<file path="config.mk">
export PLATFORM = asap7
export DESIGN_NAME = sd_data_tx
export DESIGN_NICKNAME = d
export VERILOG_FILES = /design/src/rtl/sd_data_tx_pkg.sv /design/src/rtl/sd_crc16.sv /design/src/rtl/sd_data_tx.sv
export SDC_FILE = /design/constraint.sdc
export NUM_CORES = 1
export LEC_CHECK = 0
export ABC_CLOCK_PERIOD_IN_PS = 1171
export BUFFER_PORTS_ARGS = -buffer_cell BUFx2_ASAP7_75t_R
export CORE_MARGIN = 2
export CORE_UTILIZATION = 60
export CORNER = WC
export DETAILED_ROUTE_END_ITERATION = 10
export PLACE_DENSITY = 0.79
export SLEW_MARGIN = 20
export SYNTH_ARGS = -nofsm -noshare
export SYNTH_HDL_FRONTEND = slang
export SYNTH_SLANG_ARGS = --single-unit
</file>
<file path="constraint.sdc">
# times in ps, capacitances in fF
create_clock -name iclk -period 1171 [get_ports iclk]
set_input_delay 175.65 -clock iclk [delete_from_list [all_inputs] [get_ports iclk]]
set_output_delay 175.65 -clock iclk [all_outputs]
set_load 2 [all_outputs]
</file>
<file path="src/rtl/sd_data_tx_pkg.sv">
// rtl/sd_data_tx_pkg.sv - shared state encoding, tokens and CRC16 step for the SD data-line engines
package sd_data_tx_pkg;

  typedef enum logic [3:0] {
    S_IDLE        = 4'd0,
    S_PREFETCH    = 4'd1,
    S_START       = 4'd2,
    S_DATA        = 4'd3,
    S_CRC         = 4'd4,
    S_END         = 4'd5,
    S_WAIT_STATUS = 4'd6,
    S_STATUS      = 4'd7,
    S_BUSY        = 4'd8,
    S_DONE        = 4'd9
  } sd_tx_state_t;

  localparam logic [15:0] CRC16_POLY = 16'h1021;

  localparam logic [2:0] ST_ACCEPTED = 3'b010;
  localparam logic [2:0] ST_CRC_ERR  = 3'b101;
  localparam logic [2:0] ST_WR_ERR   = 3'b110;

  localparam logic [3:0] NIB_START = 4'h0;
  localparam logic [3:0] NIB_END   = 4'hF;
  localparam logic [3:0] NIB_IDLE  = 4'hF;

  // One MSB-first bit of CRC16-CCITT; feeding din = crc[15] degenerates to a plain left shift.
  function automatic logic [15:0] crc16_step(input logic [15:0] crc, input logic din);
    logic fb;
    fb = crc[15] ^ din;
    return {crc[14:0], 1'b0} ^ (fb ? CRC16_POLY : 16'h0000);
  endfunction

endpackage

</file>
<file path="src/rtl/sd_crc16.sv">
// rtl/sd_crc16.sv - 1-bit serial CRC16 (x^16+x^12+x^5+1, init 0) with synchronous clear and enable
module sd_crc16
  import sd_data_tx_pkg::*;
(
  input  logic        iclk,
  input  logic        irst,
  input  logic        iclr,
  input  logic        ien,
  input  logic        idin,
  output logic [15:0] ocrc
);

  always_ff @(posedge iclk or posedge irst) begin
    if (irst) begin
      ocrc <= 16'h0000;
    end else if (iclr) begin
      ocrc <= 16'h0000;
    end else if (ien) begin
      ocrc <= crc16_step(ocrc, idin);
    end
  end

endmodule

</file>
<file path="src/rtl/sd_data_tx.sv">
// rtl/sd_data_tx.sv - SD write-direction data engine: block serialiser, per-line CRC16, status token and busy wait
module sd_data_tx
  import sd_data_tx_pkg::*;
#(
  parameter int BLOCK_NIBBLES  = 1024,
  parameter int STATUS_TIMEOUT = 16,
  parameter int BUSY_TIMEOUT   = 65535
) (
  input  logic       iclk,
  input  logic       irst,
  input  logic       istart,
  output logic [9:0] oaddr,
  input  logic [3:0] irdata,
  input  logic [3:0] idata_sd,
  output logic [3:0] odata_sd,
  output logic       odata_sd_en,
  output logic       odone,
  output logic       oaccepted,
  output logic       oerror,
  output logic [2:0] ostatus
);

  localparam logic [9:0]  ADDR_LAST = 10'(BLOCK_NIBBLES - 1);
  localparam logic [15:0] DATA_LAST = 16'(BLOCK_NIBBLES - 1);
  localparam logic [15:0] CRC_LAST  = 16'd15;
  localparam logic [15:0] STAT_LAST = 16'(STATUS_TIMEOUT - 1);
  localparam logic [15:0] TOK_LAST  = 16'd3;
  localparam logic [15:0] BUSY_LAST = 16'(BUSY_TIMEOUT - 1);

  sd_tx_state_t state, state_nxt;
  logic [15:0]  cnt;
  logic [3:0]   data_q;
  logic         crc_clr, crc_en, crc_shift;
  logic [15:0]  crc [4];
  logic         unused_dat;

  assign unused_dat = ^idata_sd[3:1];

  always_ff @(posedge iclk or posedge irst) begin
    if (irst) begin
      state <= S_IDLE;
    end else begin
      state <= state_nxt;
    end
  end

  always_comb begin
    state_nxt = state;
    unique case (state)
      S_IDLE:        if (istart) state_nxt = S_PREFETCH;
      S_PREFETCH:    state_nxt = S_START;
      S_START:       state_nxt = S_DATA;
      S_DATA:        if (cnt == DATA_LAST) state_nxt = S_CRC;
      S_CRC:         if (cnt == CRC_LAST) state_nxt = S_END;
      S_END:         state_nxt = S_WAIT_STATUS;
      S_WAIT_STATUS: begin
        if (!idata_sd[0])           state_nxt = S_STATUS;
        else if (cnt == STAT_LAST)  state_nxt = S_DONE;
      end
      S_STATUS:      if (cnt == TOK_LAST) state_nxt = S_BUSY;
      S_BUSY:        if (idata_sd[0] || cnt == BUSY_LAST) state_nxt = S_DONE;
      S_DONE:        state_nxt = S_IDLE;
      default:       state_nxt = S_IDLE;
    endcase
  end

  always_comb begin
    odata_sd    = NIB_IDLE;
    odata_sd_en = 1'b0;
    odone       = 1'b0;
    crc_clr     = (state == S_PREFETCH);
    crc_en      = 1'b0;
    crc_shift   = 1'b0;
    unique case (state)
      S_START: begin
        odata_sd    = NIB_START;
        odata_sd_en = 1'b1;
      end
      S_DATA: begin
        odata_sd    = data_q;
        odata_sd_en = 1'b1;
        crc_en      = 1'b1;
      end
      S_CRC: begin
        odata_sd    = {crc[3][15], crc[2][15], crc[1][15], crc[0][15]};
        odata_sd_en = 1'b1;
        crc_en      = 1'b1;
        crc_shift   = 1'b1;
      end
      S_END: begin
        odata_sd    = NIB_END;
        odata_sd_en = 1'b1;
      end
      S_DONE:  odone = 1'b1;
      default: ;
    endcase
  end

  // Per-state cycle counter, restarted on every state change.
  always_ff @(posedge iclk or posedge irst) begin
    if (irst) begin
      cnt <= 16'd0;
    end else if (state == S_IDLE || state_nxt != state) begin
      cnt <= 16'd0;
    end else begin
      cnt <= cnt + 16'd1;
    end
  end

  // Address runs one cycle ahead of the registered RAM read plus the output stage.
  always_ff @(posedge iclk or posedge irst) begin
    if (irst) begin
      oaddr <= 10'd0;
    end else if (state == S_IDLE) begin
      if (istart) oaddr <= 10'd0;
    end else if (oaddr != ADDR_LAST) begin
      oaddr <= oaddr + 10'd1;
    end
  end

  always_ff @(posedge iclk or posedge irst) begin
    if (irst) begin
      data_q <= 4'h0;
    end else begin
      data_q <= irdata;
    end
  end

  for (genvar i = 0; i < 4; i++) begin : g_line
    sd_crc16 u_crc (
      .iclk (iclk),
      .irst (irst),
      .iclr (crc_clr),
      .ien  (crc_en),
      .idin (crc_shift ? crc[i][15] : data_q[i]),
      .ocrc (crc[i])
    );
  end

  // Error takes priority so accepted and error are mutually exclusive.
  always_ff @(posedge iclk or posedge irst) begin
    if (irst) begin
      oaccepted <= 1'b0;
      oerror    <= 1'b0;
      ostatus   <= 3'b000;
    end else begin
      unique case (state)
        S_IDLE: begin
          if (istart) begin
            oaccepted <= 1'b0;
            oerror    <= 1'b0;
            ostatus   <= 3'b000;
          end
        end
        S_WAIT_STATUS: begin
          if (idata_sd[0] && cnt == STAT_LAST) oerror <= 1'b1;
        end
        S_STATUS: begin
          if (cnt != TOK_LAST) begin
            ostatus <= {ostatus[1:0], idata_sd[0]};
          end else if (idata_sd[0] && ostatus == ST_ACCEPTED) begin
            oaccepted <= 1'b1;
          end else begin
            oerror <= 1'b1;
          end
        end
        S_BUSY: begin
          if (!idata_sd[0] && cnt == BUSY_LAST) begin
            oerror    <= 1'b1;
            oaccepted <= 1'b0;
          end
        end
        default: ;
      endcase
    end
  end

endmodule
</file>
==> impl_metrics.env, run 1 <==
export IMPL_status="finished, final reports clean"
export IMPL_yosys_area_top_type="DFFASRHQNx1"
export IMPL_hold_worst_slack_ps=73.3
export IMPL_grt_pass1_vias=4239
export IMPL_wl_m3_um=635
export IMPL_postCtsSetupBuffers=0
export IMPL_dp_cells=616
export IMPL_root_buffer="BUFx4"
export IMPL_cp_slowest_cell="DFFASRHQNx1"
export IMPL_drive_above_1_share_pct=24.9
export IMPL_gp_congestion=0.555
export IMPL_ys_seq_area_share_pct=51.5
export IMPL_slew_headroom_pct=27.4
export IMPL_rsz0062_at_grt="no"
export IMPL_grt_pass1_wl_um=2030
export IMPL_area_growth_pct=11.6
export IMPL_maxCapViolations=0
export IMPL_dieArea_um2=232
export IMPL_coreArea_um2=124
export IMPL_grt_max_degree=76
export IMPL_min_period_ps=742
export IMPL_dp_hpwl_um=835
export IMPL_clockPowerShare_pct=16.7
export IMPL_synth_cell_type_count=34
export IMPL_synth_area_per_cell_um2=0.170
export IMPL_peakVddDrop_mv=2.81
export IMPL_final_cells=636
export IMPL_clk_latency_ps=98
export IMPL_num_vias=4670
export IMPL_worstMarginPinSlew_ps=232
export IMPL_required_ps=995
export IMPL_die_h_um=15.2
export IMPL_setup_viol=0
export IMPL_synth_common_cells="DFFASRHQNx1 (103), OAI22x1 (65), BUFx2 (31), INVx1 (31), AO21x1 (24)"
export IMPL_clock_path_buffers=2
export IMPL_p_per_area_nw_per_um2=3330
export IMPL_numCtsBuffers=9
export IMPL_wl_per_cell_um=1.92
export IMPL_n_antenna_cell=0
export IMPL_max_freq_mhz=1350
export IMPL_start_kind="flip-flop"
export IMPL_pin_count=32
export IMPL_async_flop_share_pct=100
export IMPL_wirelength_um=1220
export IMPL_critPathMaxFanout=18
export IMPL_cts_hold_buf=0
export IMPL_die_w_um=15.2
export IMPL_sw_frac_of_total_pct=34.5
export IMPL_synthTopCellsByArea="DFFASRHQNx1 (51%), OAI22x1 (12%), XOR2x2 (4.9%), BUFx2 (3.0%), AO21x1 (2.8%)"
export IMPL_fin_skew_ps=7.46
export IMPL_drtIter0Drc=157
export IMPL_critPathCaptureType="output port"
export IMPL_wl_m2_um=460
export IMPL_cp_arrival_ps=566
export IMPL_leakagePower_nw=789
export IMPL_globalRouteOverflowTotal=0
export IMPL_hold_violations=0
export IMPL_yosysMostFrequentCell="DFFASRHQNx1"
export IMPL_track_usage_pct=6.54
export IMPL_htreeDepth=3
export IMPL_fin_crit_sh_pct=63.3
export IMPL_ys_warn_count=1
export IMPL_initial_utilization_pct=61.3
export IMPL_seq_power_share_pct=51.4
export IMPL_combPwrFrac_pct=31.9
export IMPL_top_layer="M5"
export IMPL_post_cts_resized=0
export IMPL_yosys_area_top_type_share_pct=51.5
export IMPL_ys_ff_latch=103
export IMPL_drv_slew=0
export IMPL_max_stage_delay_ps=179
export IMPL_worstPathCellList="INVx1, AND2x2, AO21x1, AO32x1, NAND2x1, BUFx2"
export IMPL_p_int_w=0.000184
export IMPL_p_sw_w=0.0000973
export IMPL_clk_pin_slew_worst_paths_ps=44
export IMPL_fin_nets=560
export IMPL_crit_type="reg2out"
export IMPL_synth_cells=445
export IMPL_port_buffers=28
export IMPL_numClockSinks=103
export IMPL_avgViaCountPerCell=7.34
export IMPL_rows=41
export IMPL_tns_ps=0
export IMPL_synth_area_um2=75.8
export IMPL_final_core_util_pct=68.4
export IMPL_cts_tree="done"
export IMPL_synth_ff_type="DFFASRHQNx1"
export IMPL_hold_path_class="in2reg"
export IMPL_fillers=634
export IMPL_dr_wl_m4_um=93
export IMPL_drt_first_pass_iters=4
export IMPL_ant_nets=0
export IMPL_drcViolationCount=0
[power groups by stage]
| stage | clock [W] | combinational (W) | sequential (W) |
|---|---|---|---|
| floorplan | 0 | 0.0000807 | 0.000143 |
| global placement | 0 | 0.0000867 | 0.000146 |
| detailed placement | 0 | 0.0000880 | 0.000147 |
| CTS | 0.0000478 | 0.0000887 | 0.000145 |
| global route | 0.0000505 | 0.0000950 | 0.000147 |
| finish | 0.0000470 | 0.0000900 | 0.000145 |
[per-stage QoR]
step	cell area [um^2]	setup slack [ps]	total power, W
detailed placement	81.1	547	0.000235
floorplan	80.3	512	0.000224
finish	84.6	429	0.000282
CTS	83.4	433	0.000282
global route	84.6	411	0.000293
global placement	81.1	547	0.000233
[layout make-up]
type | instances | area, um^2 | share of cell area, %
sequential | 103 | 39.0 | 46.1
multi-input combinational | 266 | 31.4 | 37.1
timing repair buffer | 35 | 3.63 | 4.29
clock inverter | 4 | 0.831 | 0.982
clock buffer | 12 | 1.47 | 1.74
tap | 82 | 2.39 | 2.83
tie | 103 | 4.51 | 5.32
inverter | 31 | 1.40 | 1.65
[metal layers]
metal  vias to the layer above  track usage (%)
M1                        1690                -
M5                           0             2.08
M3                         237             12.8
M2                        2715             15.6
M6                           0                0
M7                           -                0
M4                          28             1.57
[final timing paths]
path | cells after the start | endpoint | slack (ps) | startpoint
setup / recovery | 6 | odata_sd[1] | 429 | state[2]
hold / removal | 1 | data_q[0] | 73 | irdata[0]
setup reg to reg | 8 | g_line[3].u_crc.ocrc[11] | 554 | state[2]
hold reg to reg | 1 | g_line[2].u_crc.ocrc[10] | 79 | g_line[2].u_crc.ocrc[9]
max in group asynchronous | 4 | g_line[1].u_crc.ocrc[1] | 868 | irst
min in group asynchronous | 2 | g_line[3].u_crc.ocrc[7] | 89 | irst
[worst max-delay path: cells and delay by family, from the launching register on]
| family | cells | cell delay [ps] |
|---|---|---|
| buffers and inverters | 2 | 124 |
| flip-flops | 1 | 179 |
| AO/OA/AOI/OAI | 2 | 81 |
| AND/OR/NAND/NOR | 2 | 83 |
[state kept, by name (all words and copies together) (netlist names)]
name	flops
g_line.u_crc.ocrc	64
data_q	4
ostatus	3
oaddr	10
cnt	16
oaccepted	1
state	4
oerror	1
[placed cells by master (no fill, tap or decap), types with 9 or more instances in the layout]
| master | n |
|---|---|
| DFFASRHQNx1 | 103 |
| TIEHIx1 | 103 |
| OAI22x1 | 65 |
| INVx1 | 30 |
| BUFx2 | 29 |
| AO21x1 | 24 |
| XOR2x2 | 23 |
| AND2x2 | 17 |
| OR3x1 | 17 |
| OA211x2 | 17 |
| NAND2x1 | 12 |
| OR2x2 | 11 |
| AND3x1 | 10 |
| NOR2x1 | 9 |
| BUFx4 | 9 |
[logic make-up after synthesis]
| family | Yosys count | synth area share [%] |
|---|---|---|
| AOI/OAI and AO/OA | 138 | 23.2 |
| other | 1 | 0.0577 |
| DFF | 103 | 51.5 |
| and+or+nand+nor | 105 | 13.3 |
| buffers and inverters | 75 | 7.11 |
| xor gates and xnor gates | 23 | 4.86 |
No activity file was read; power rests on OpenSTA's default activity.
==> inputs of run 2 (changes only) <==
Settings changed: ABC_AREA set to 1, ABC_CLOCK_PERIOD_IN_PS 1171 to 740, PLACE_DENSITY 0.79 to 0.78.
Clock period 1171 ps to 740 ps, I/O delays scaled along.
==> run 2 against run 1 <==
Net effect:
- critical endpoint is now odata_sd[0]
- worst setup slack lost 320 ps
- global-route usage shrank 0.37 points
- design area rose by 3.7%
- critical path depth rose by 1
- combinational power increased by 130%
- worst hold slack worse by 42 ps
- via count is 7.3% higher
- first-iteration DRC count increased by 13%
- largest cell class unchanged
==> impl_metrics.env, run 2 <==
export IMPL_dieArea_um2=252
export IMPL_clock_path_buffers=2
export IMPL_synth_area_per_cell_um2=0.147
export IMPL_numCtsBuffers=9
export IMPL_drtIter0Drc=177
export IMPL_hold_violations=0
export IMPL_peakVddDrop_mv=1.73
export IMPL_largest_register="g_line.u_crc.ocrc"
export IMPL_port_buffers=28
export IMPL_synth_ff_type="DFFASRHQNx1"
export IMPL_synth_common_cells="DFFASRHQNx1 (103), INVx1 (103), AO32x1 (66)"
export IMPL_rows=43
export IMPL_avgViaCountPerCell=6.93
export IMPL_crit_type="reg2out"
export IMPL_grt_max_degree=76
export IMPL_clk_latency_ps=100
export IMPL_drcViolationCount=0
export IMPL_synth_comb_area_leader="compound AO/OA/AOI/OAI gates"
export IMPL_htreeDepth=3
export IMPL_synth_cell_type_count=36
export IMPL_max_freq_mhz=1600
export IMPL_fillers=699
export IMPL_synth_compound_area_share_pct=17.4
export IMPL_grt_pass1_wl_um=2090
export IMPL_rsz0062_at_grt="no"
export IMPL_yosys_area_top_type="DFFASRHQNx1"
export IMPL_post_cts_resized=0
export IMPL_ant_nets=0
export IMPL_cts_tree="done"
export IMPL_drt_first_pass_iters=4
export IMPL_pin_count=32
export IMPL_yosys_area_share_adder_pct=0
export IMPL_area_growth_pct=3.94
export IMPL_grt_pass1_vias=4576
export IMPL_maxCapViolations=0
export IMPL_setup_viol=0
export IMPL_globalRouteOverflowTotal=0
export IMPL_p_per_area_nw_per_um2=5450
export IMPL_cts_hold_buf=0
export IMPL_synth_simple_area_share_pct=15.4
export IMPL_yosys_area_share_xor_xnor_pct=5.13
export IMPL_cp_arrival_ps=516
export IMPL_fin_crit_sh_pct=84.7
export IMPL_worstMarginPinSlew_ps=233
export IMPL_hold_path_class="in2reg"
export IMPL_tns_ps=0
export IMPL_numClockSinks=103
export IMPL_clk_pin_slew_worst_paths_ps=46
export IMPL_status="finished, final reports clean"
export IMPL_root_buffer="BUFx4"
export IMPL_wl_per_cell_um=1.75
export IMPL_critPathCaptureType="output port"
export IMPL_postCtsSetupBuffers=0
export IMPL_synthTopCellsByArea="DFFASRHQNx1 (46%), AO32x1 (9.1%), BUFx3 (6.4%), INVx1 (5.3%), NOR2x1 (3.7%)"
export IMPL_initial_utilization_pct=61.8
export IMPL_final_core_util_pct=64.2
export IMPL_synth_area_um2=84.4
export IMPL_drive_above_1_share_pct=19.5
export IMPL_ys_seq_area_share_pct=46.2
export IMPL_n_antenna_cell=0
export IMPL_wirelength_um=1260
export IMPL_min_period_ps=627
export IMPL_async_flop_share_pct=100
export IMPL_required_ps=629
export IMPL_die_h_um=15.9
export IMPL_multiInputGateArea_um2=32.0
export IMPL_coreArea_um2=137
export IMPL_track_usage_pct=6.17
export IMPL_synth_cells=574
export IMPL_num_vias=5009
export IMPL_fin_skew_ps=7.77
export IMPL_slew_headroom_pct=27.3
export IMPL_fin_nets=643
export IMPL_largest_register_ffs=64
export IMPL_reg_largest_list="g_line.u_crc.ocrc x64, cnt x16, oaddr x10"
export IMPL_gp_congestion=0.566
export IMPL_critPathMaxFanout=11
export IMPL_ys_ff_latch=103
export IMPL_ys_warn_count=1
export IMPL_yosys_area_top_type_share_pct=46.2
export IMPL_seq_area_um2=39.0
export IMPL_layout_common_cells="DFFASRHQNx1 (103), TIEHIx1 (103), INVx1 (101)"
export IMPL_drv_slew=0
export IMPL_die_w_um=15.9
export IMPL_dp_hpwl_um=852
export IMPL_start_kind="flip-flop"
export IMPL_leakagePower_nw=735
[run 2: path summary, 6_finish.rpt]
path,from,end,slack (ps),cells past startpoint
worst max-delay path,state[3],odata_sd[0],113,7
worst min-delay path,irdata[2],data_q[2],32,2
worst max register to register,state[3],g_line[1].u_crc.ocrc[5],220,8
worst min register to register,oaddr[3],oaddr[3],82,1
max in group asynchronous,irst,g_line[0].u_crc.ocrc[9],487,3
min in group asynchronous,irst,cnt[7],55,2
[run 2: layout make-up]
class | count | area share [%]
flip-flops and latches | 103 | 44.5
multi-input cells | 270 | 36.4
clock inverters | 4 | 0.731
repair buffers | 36 | 3.04
well taps | 86 | 2.86
tie cells | 103 | 5.13
inverters | 109 | 5.66
clock buffers | 12 | 1.64
[run 2: power breakdown]
| group | switching [W] | internal, W | total [W] |
|---|---|---|---|
| Clock | 0.0000443 | 0.0000309 | 0.0000752 |
| Sequential | 0.0000230 | 0.000170 | 0.000193 |
| Combinational | 0.000121 | 0.0000884 | 0.000210 |
[run 2: cells by family after synthesis]
| family | Yosys count |
|---|---|
| buffers and inverters | 200 |
| XOR/XNOR | 27 |
| AO/OA/AOI/OAI | 118 |
| other | 1 |
| flip-flops | 103 |
| AND/OR/NAND/NOR | 125 |
[run 2: per-stage QoR]
step / cell area [um^2] / hold WS (ps) / power (W) / worst slack [ps] / instances
after floorplan: 88.9 / 79.1 / 0.000460 / 145 / 676
after global placement: 85.4 / 81.3 / 0.000400 / 218 / 703
after detailed placement: 85.4 / 84.0 / 0.000406 / 210 / 703
after CTS: 87.5 / 2.79 / 0.000479 / 113 / 719
after global routing: 87.8 / 23.6 / 0.000497 / 94.0 / 723
final: 87.8 / 31.8 / 0.000478 / 113 / 723
[run 2: routing by layer]
metal  routed length [um]  part of all wire (%)  up-vias  track usage (%)
M1                      -                     -     1846                -
M2                    474                    38     2838             14.0
M3                    664                    53      294             12.7
M4                     95                   7.5       31             1.65
M5                     27                   2.1        0             1.74
M6                      0                     0        0                0
M7                      0                     0        -                0
[run 2: worst max-delay path, stage by stage, from the launching register on]
cell and delay (ps):
DFFASRHQNx1 126, INVx4 33, NOR2x2 32, INVx2 25, NOR2x2 49, NOR2x1 51
AO221x1 60, BUFx2 38
==> inputs of run 3 (changes only) <==
Settings changed: ABC_CLOCK_PERIOD_IN_PS 740 to 630.
Clock period 740 ps to 630 ps, I/O delays scaled along.
==> run 3 against run 2 <==
Net effect:
- clock power up 18%
- highest routed layer unchanged
- critical path type unchanged
- global-route usage about the same
- clock skew rose by 0.12 ps
- via count decreased by 1.8%
==> impl_metrics.env, run 3 (synthesis results as in run 2) <==
export IMPL_gp_congestion=0.535
export IMPL_wl_per_cell_um=1.71
export IMPL_final_cells=724
export IMPL_worstMarginPinSlew_ps=221
export IMPL_clockPowerShare_pct=15.9
export IMPL_port_buffers=28
export IMPL_post_cts_resized=0
export IMPL_root_buffer="BUFx4"
export IMPL_dp_cells=703
export IMPL_grt_max_degree=65
export IMPL_cp_slowest_cell="DFFASRHQNx1"
export IMPL_drv_slew=0
export IMPL_area_growth_pct=3.85
export IMPL_dp_hpwl_um=845
export IMPL_combPwrFrac_pct=43.7
export IMPL_globalRouteOverflowTotal=0
export IMPL_ant_nets=0
export IMPL_avgViaCountPerCell=6.79
export IMPL_htreeDepth=3
export IMPL_sw_frac_of_total_pct=39.1
export IMPL_numClockSinks=103
export IMPL_rsz0062_at_grt="no"
export IMPL_start_kind="flip-flop"
export IMPL_clk_latency_ps=98
export IMPL_track_usage_pct=6.15
export IMPL_setup_viol=0
export IMPL_timing_rr_end="g_line[0].u_crc.ocrc[5]"
export IMPL_clock_path_buffers=2
export IMPL_grt_pass1_vias=4494
export IMPL_die_h_um=15.9
export IMPL_drt_first_pass_iters=4
export IMPL_n_antenna_cell=0
export IMPL_max_stage_delay_ps=161
export IMPL_tns_ps=0
export IMPL_hold_violations=0
export IMPL_worstPathCellList="NAND2x2, NOR2x2, NOR2x1, AO221x1, BUFx2"
export IMPL_rr_worst_depth=6
export IMPL_cp_arrival_ps=514
export IMPL_pin_count=32
export IMPL_rows=43
export IMPL_grt_pass1_wl_um=2060
export IMPL_finalWorstSetupSlack_ps=21.4
export IMPL_die_w_um=15.9
export IMPL_status="finished, final reports clean"
export IMPL_numCtsBuffers=9
export IMPL_seq_power_share_pct=40.4
export IMPL_drive_above_1_share_pct=19.6
export IMPL_crit_type="reg2out"
export IMPL_fin_nets=644
export IMPL_coreArea_um2=137
export IMPL_fin_skew_ps=7.90
export IMPL_slew_headroom_pct=30.8
export IMPL_largest_register_ffs=64
export IMPL_p_per_area_nw_per_um2=6400
export IMPL_regToRegSetupSlack_ps=110
export IMPL_reg_largest_list="g_line.u_crc.ocrc x64, cnt x16, oaddr x10"
export IMPL_pre_cts_ws_ps=123
export IMPL_fin_crit_sh_pct=96.6
export IMPL_initial_utilization_pct=61.8
export IMPL_drtIter0Drc=169
export IMPL_crit_start="state[0]"
export IMPL_p_int_w=0.000341
export IMPL_drcViolationCount=0
export IMPL_required_ps=536
export IMPL_hold_path_class="in2reg"
export IMPL_clk_pin_slew_worst_paths_ps=47
export IMPL_max_freq_mhz=1640
export IMPL_layout_common_cells="DFFASRHQNx1 (103), TIEHIx1 (103), INVx1 (101)"
export IMPL_peakVddDrop_mv=2.23
export IMPL_largest_register="g_line.u_crc.ocrc"
export IMPL_dieArea_um2=252
export IMPL_critPathMaxFanout=11
export IMPL_leakagePower_nw=739
export IMPL_maxCapViolations=0
export IMPL_endpoint="odata_sd[0]"
export IMPL_critPathCaptureType="output port"
export IMPL_cts_tree="done"
export IMPL_r2r_start="state[0]"
export IMPL_min_period_ps=609
export IMPL_num_vias=4919
export IMPL_wirelength_um=1240
export IMPL_fillers=687
export IMPL_p_sw_w=0.000219
## run 3: cell types whose count changed in the layout (fill, tap and decap cells not counted)
cell | before | now
INVx6 | 2 | 3
CKINVDCx5p33 | 1 | 0
BUFx10 | 0 | 1
BUFx8 | 3 | 2
INVx4 | 2 | 3
BUFx5 | 0 | 1
INVx5 | 1 | 0
## run 3: power by group through the flow
| stage | combinational (W) | sequential, W | clock, W |
|---|---|---|---|
| after CTS | 0.000246 | 0.000227 | 0.0000906 |
| final | 0.000245 | 0.000227 | 0.0000890 |
| after global placement | 0.000239 | 0.000230 | 0 |
| after global routing | 0.000260 | 0.000230 | 0.0000947 |
| after detailed placement | 0.000244 | 0.000231 | 0 |
| after floorplan | 0.000317 | 0.000223 | 0 |
## run 3: worst max-delay path: cells and delay by family, from the launching register on
kind,cells,cell delay (ps)
DFF,1,161
and+or+nand+nor,3,169
AOI/OAI and AO/OA,1,48
buffers and inverters,1,36
## run 3: area by class of cell
cell class	count	area [um^2]	area share [%]
tie cells	103	4.51	5.14
multi-input cells	270	32.0	36.5
clock inverters	4	0.437	0.499
repair buffers	37	2.78	3.18
flip-flops and latches	103	39.0	44.5
well taps	86	2.51	2.86
inverters	109	4.96	5.65
clock buffers	12	1.47	1.68
## run 3: metrics by stage
stage | util (%) | total power, W | hold WS (ps) | cell area (um^2)
2_1_floorplan | - | 0.000540 | 75.6 | 88.9
3_3_place_gp | 62.5 | 0.000469 | 81.1 | 85.4
3_5_place_dp | 62.5 | 0.000476 | 83.9 | 85.4
4_1_cts | 64.1 | 0.000563 | 9.72 | 87.6
5_1_grt | 64.2 | 0.000584 | 6.03 | 87.7
6_report | 64.2 | 0.000561 | 14.9 | 87.7
## run 3: routing by layer
| layer | global-route usage (%) | wire length [um] |
|---|---|---|
| M5 | 2.13 | 36 |
| M6 | 0 | 0 |
| M2 | 13.7 | 452 |
| M7 | 0 | 0 |
| M4 | 1.41 | 84 |
| M3 | 12.8 | 662 |
## run 3: repair_timing
action	4_1_cts	5_1_grt
setup endpoints to repair	0	1
setup buffers	0	1
hold buffers	4	0
endpoints found under the hold margin	4	0
## run 3: worst min path at each step
stage / end / from / cells after the start
after detailed placement: oaddr[3] / oaddr[3] / 1
after floorplan: data_q[0] / irdata[0] / 0
after global routing: data_q[1] / irdata[1] / 2
after CTS: data_q[0] / irdata[0] / 2
after global placement: oaddr[3] / oaddr[3] / 1
final: data_q[0] / irdata[0] / 2
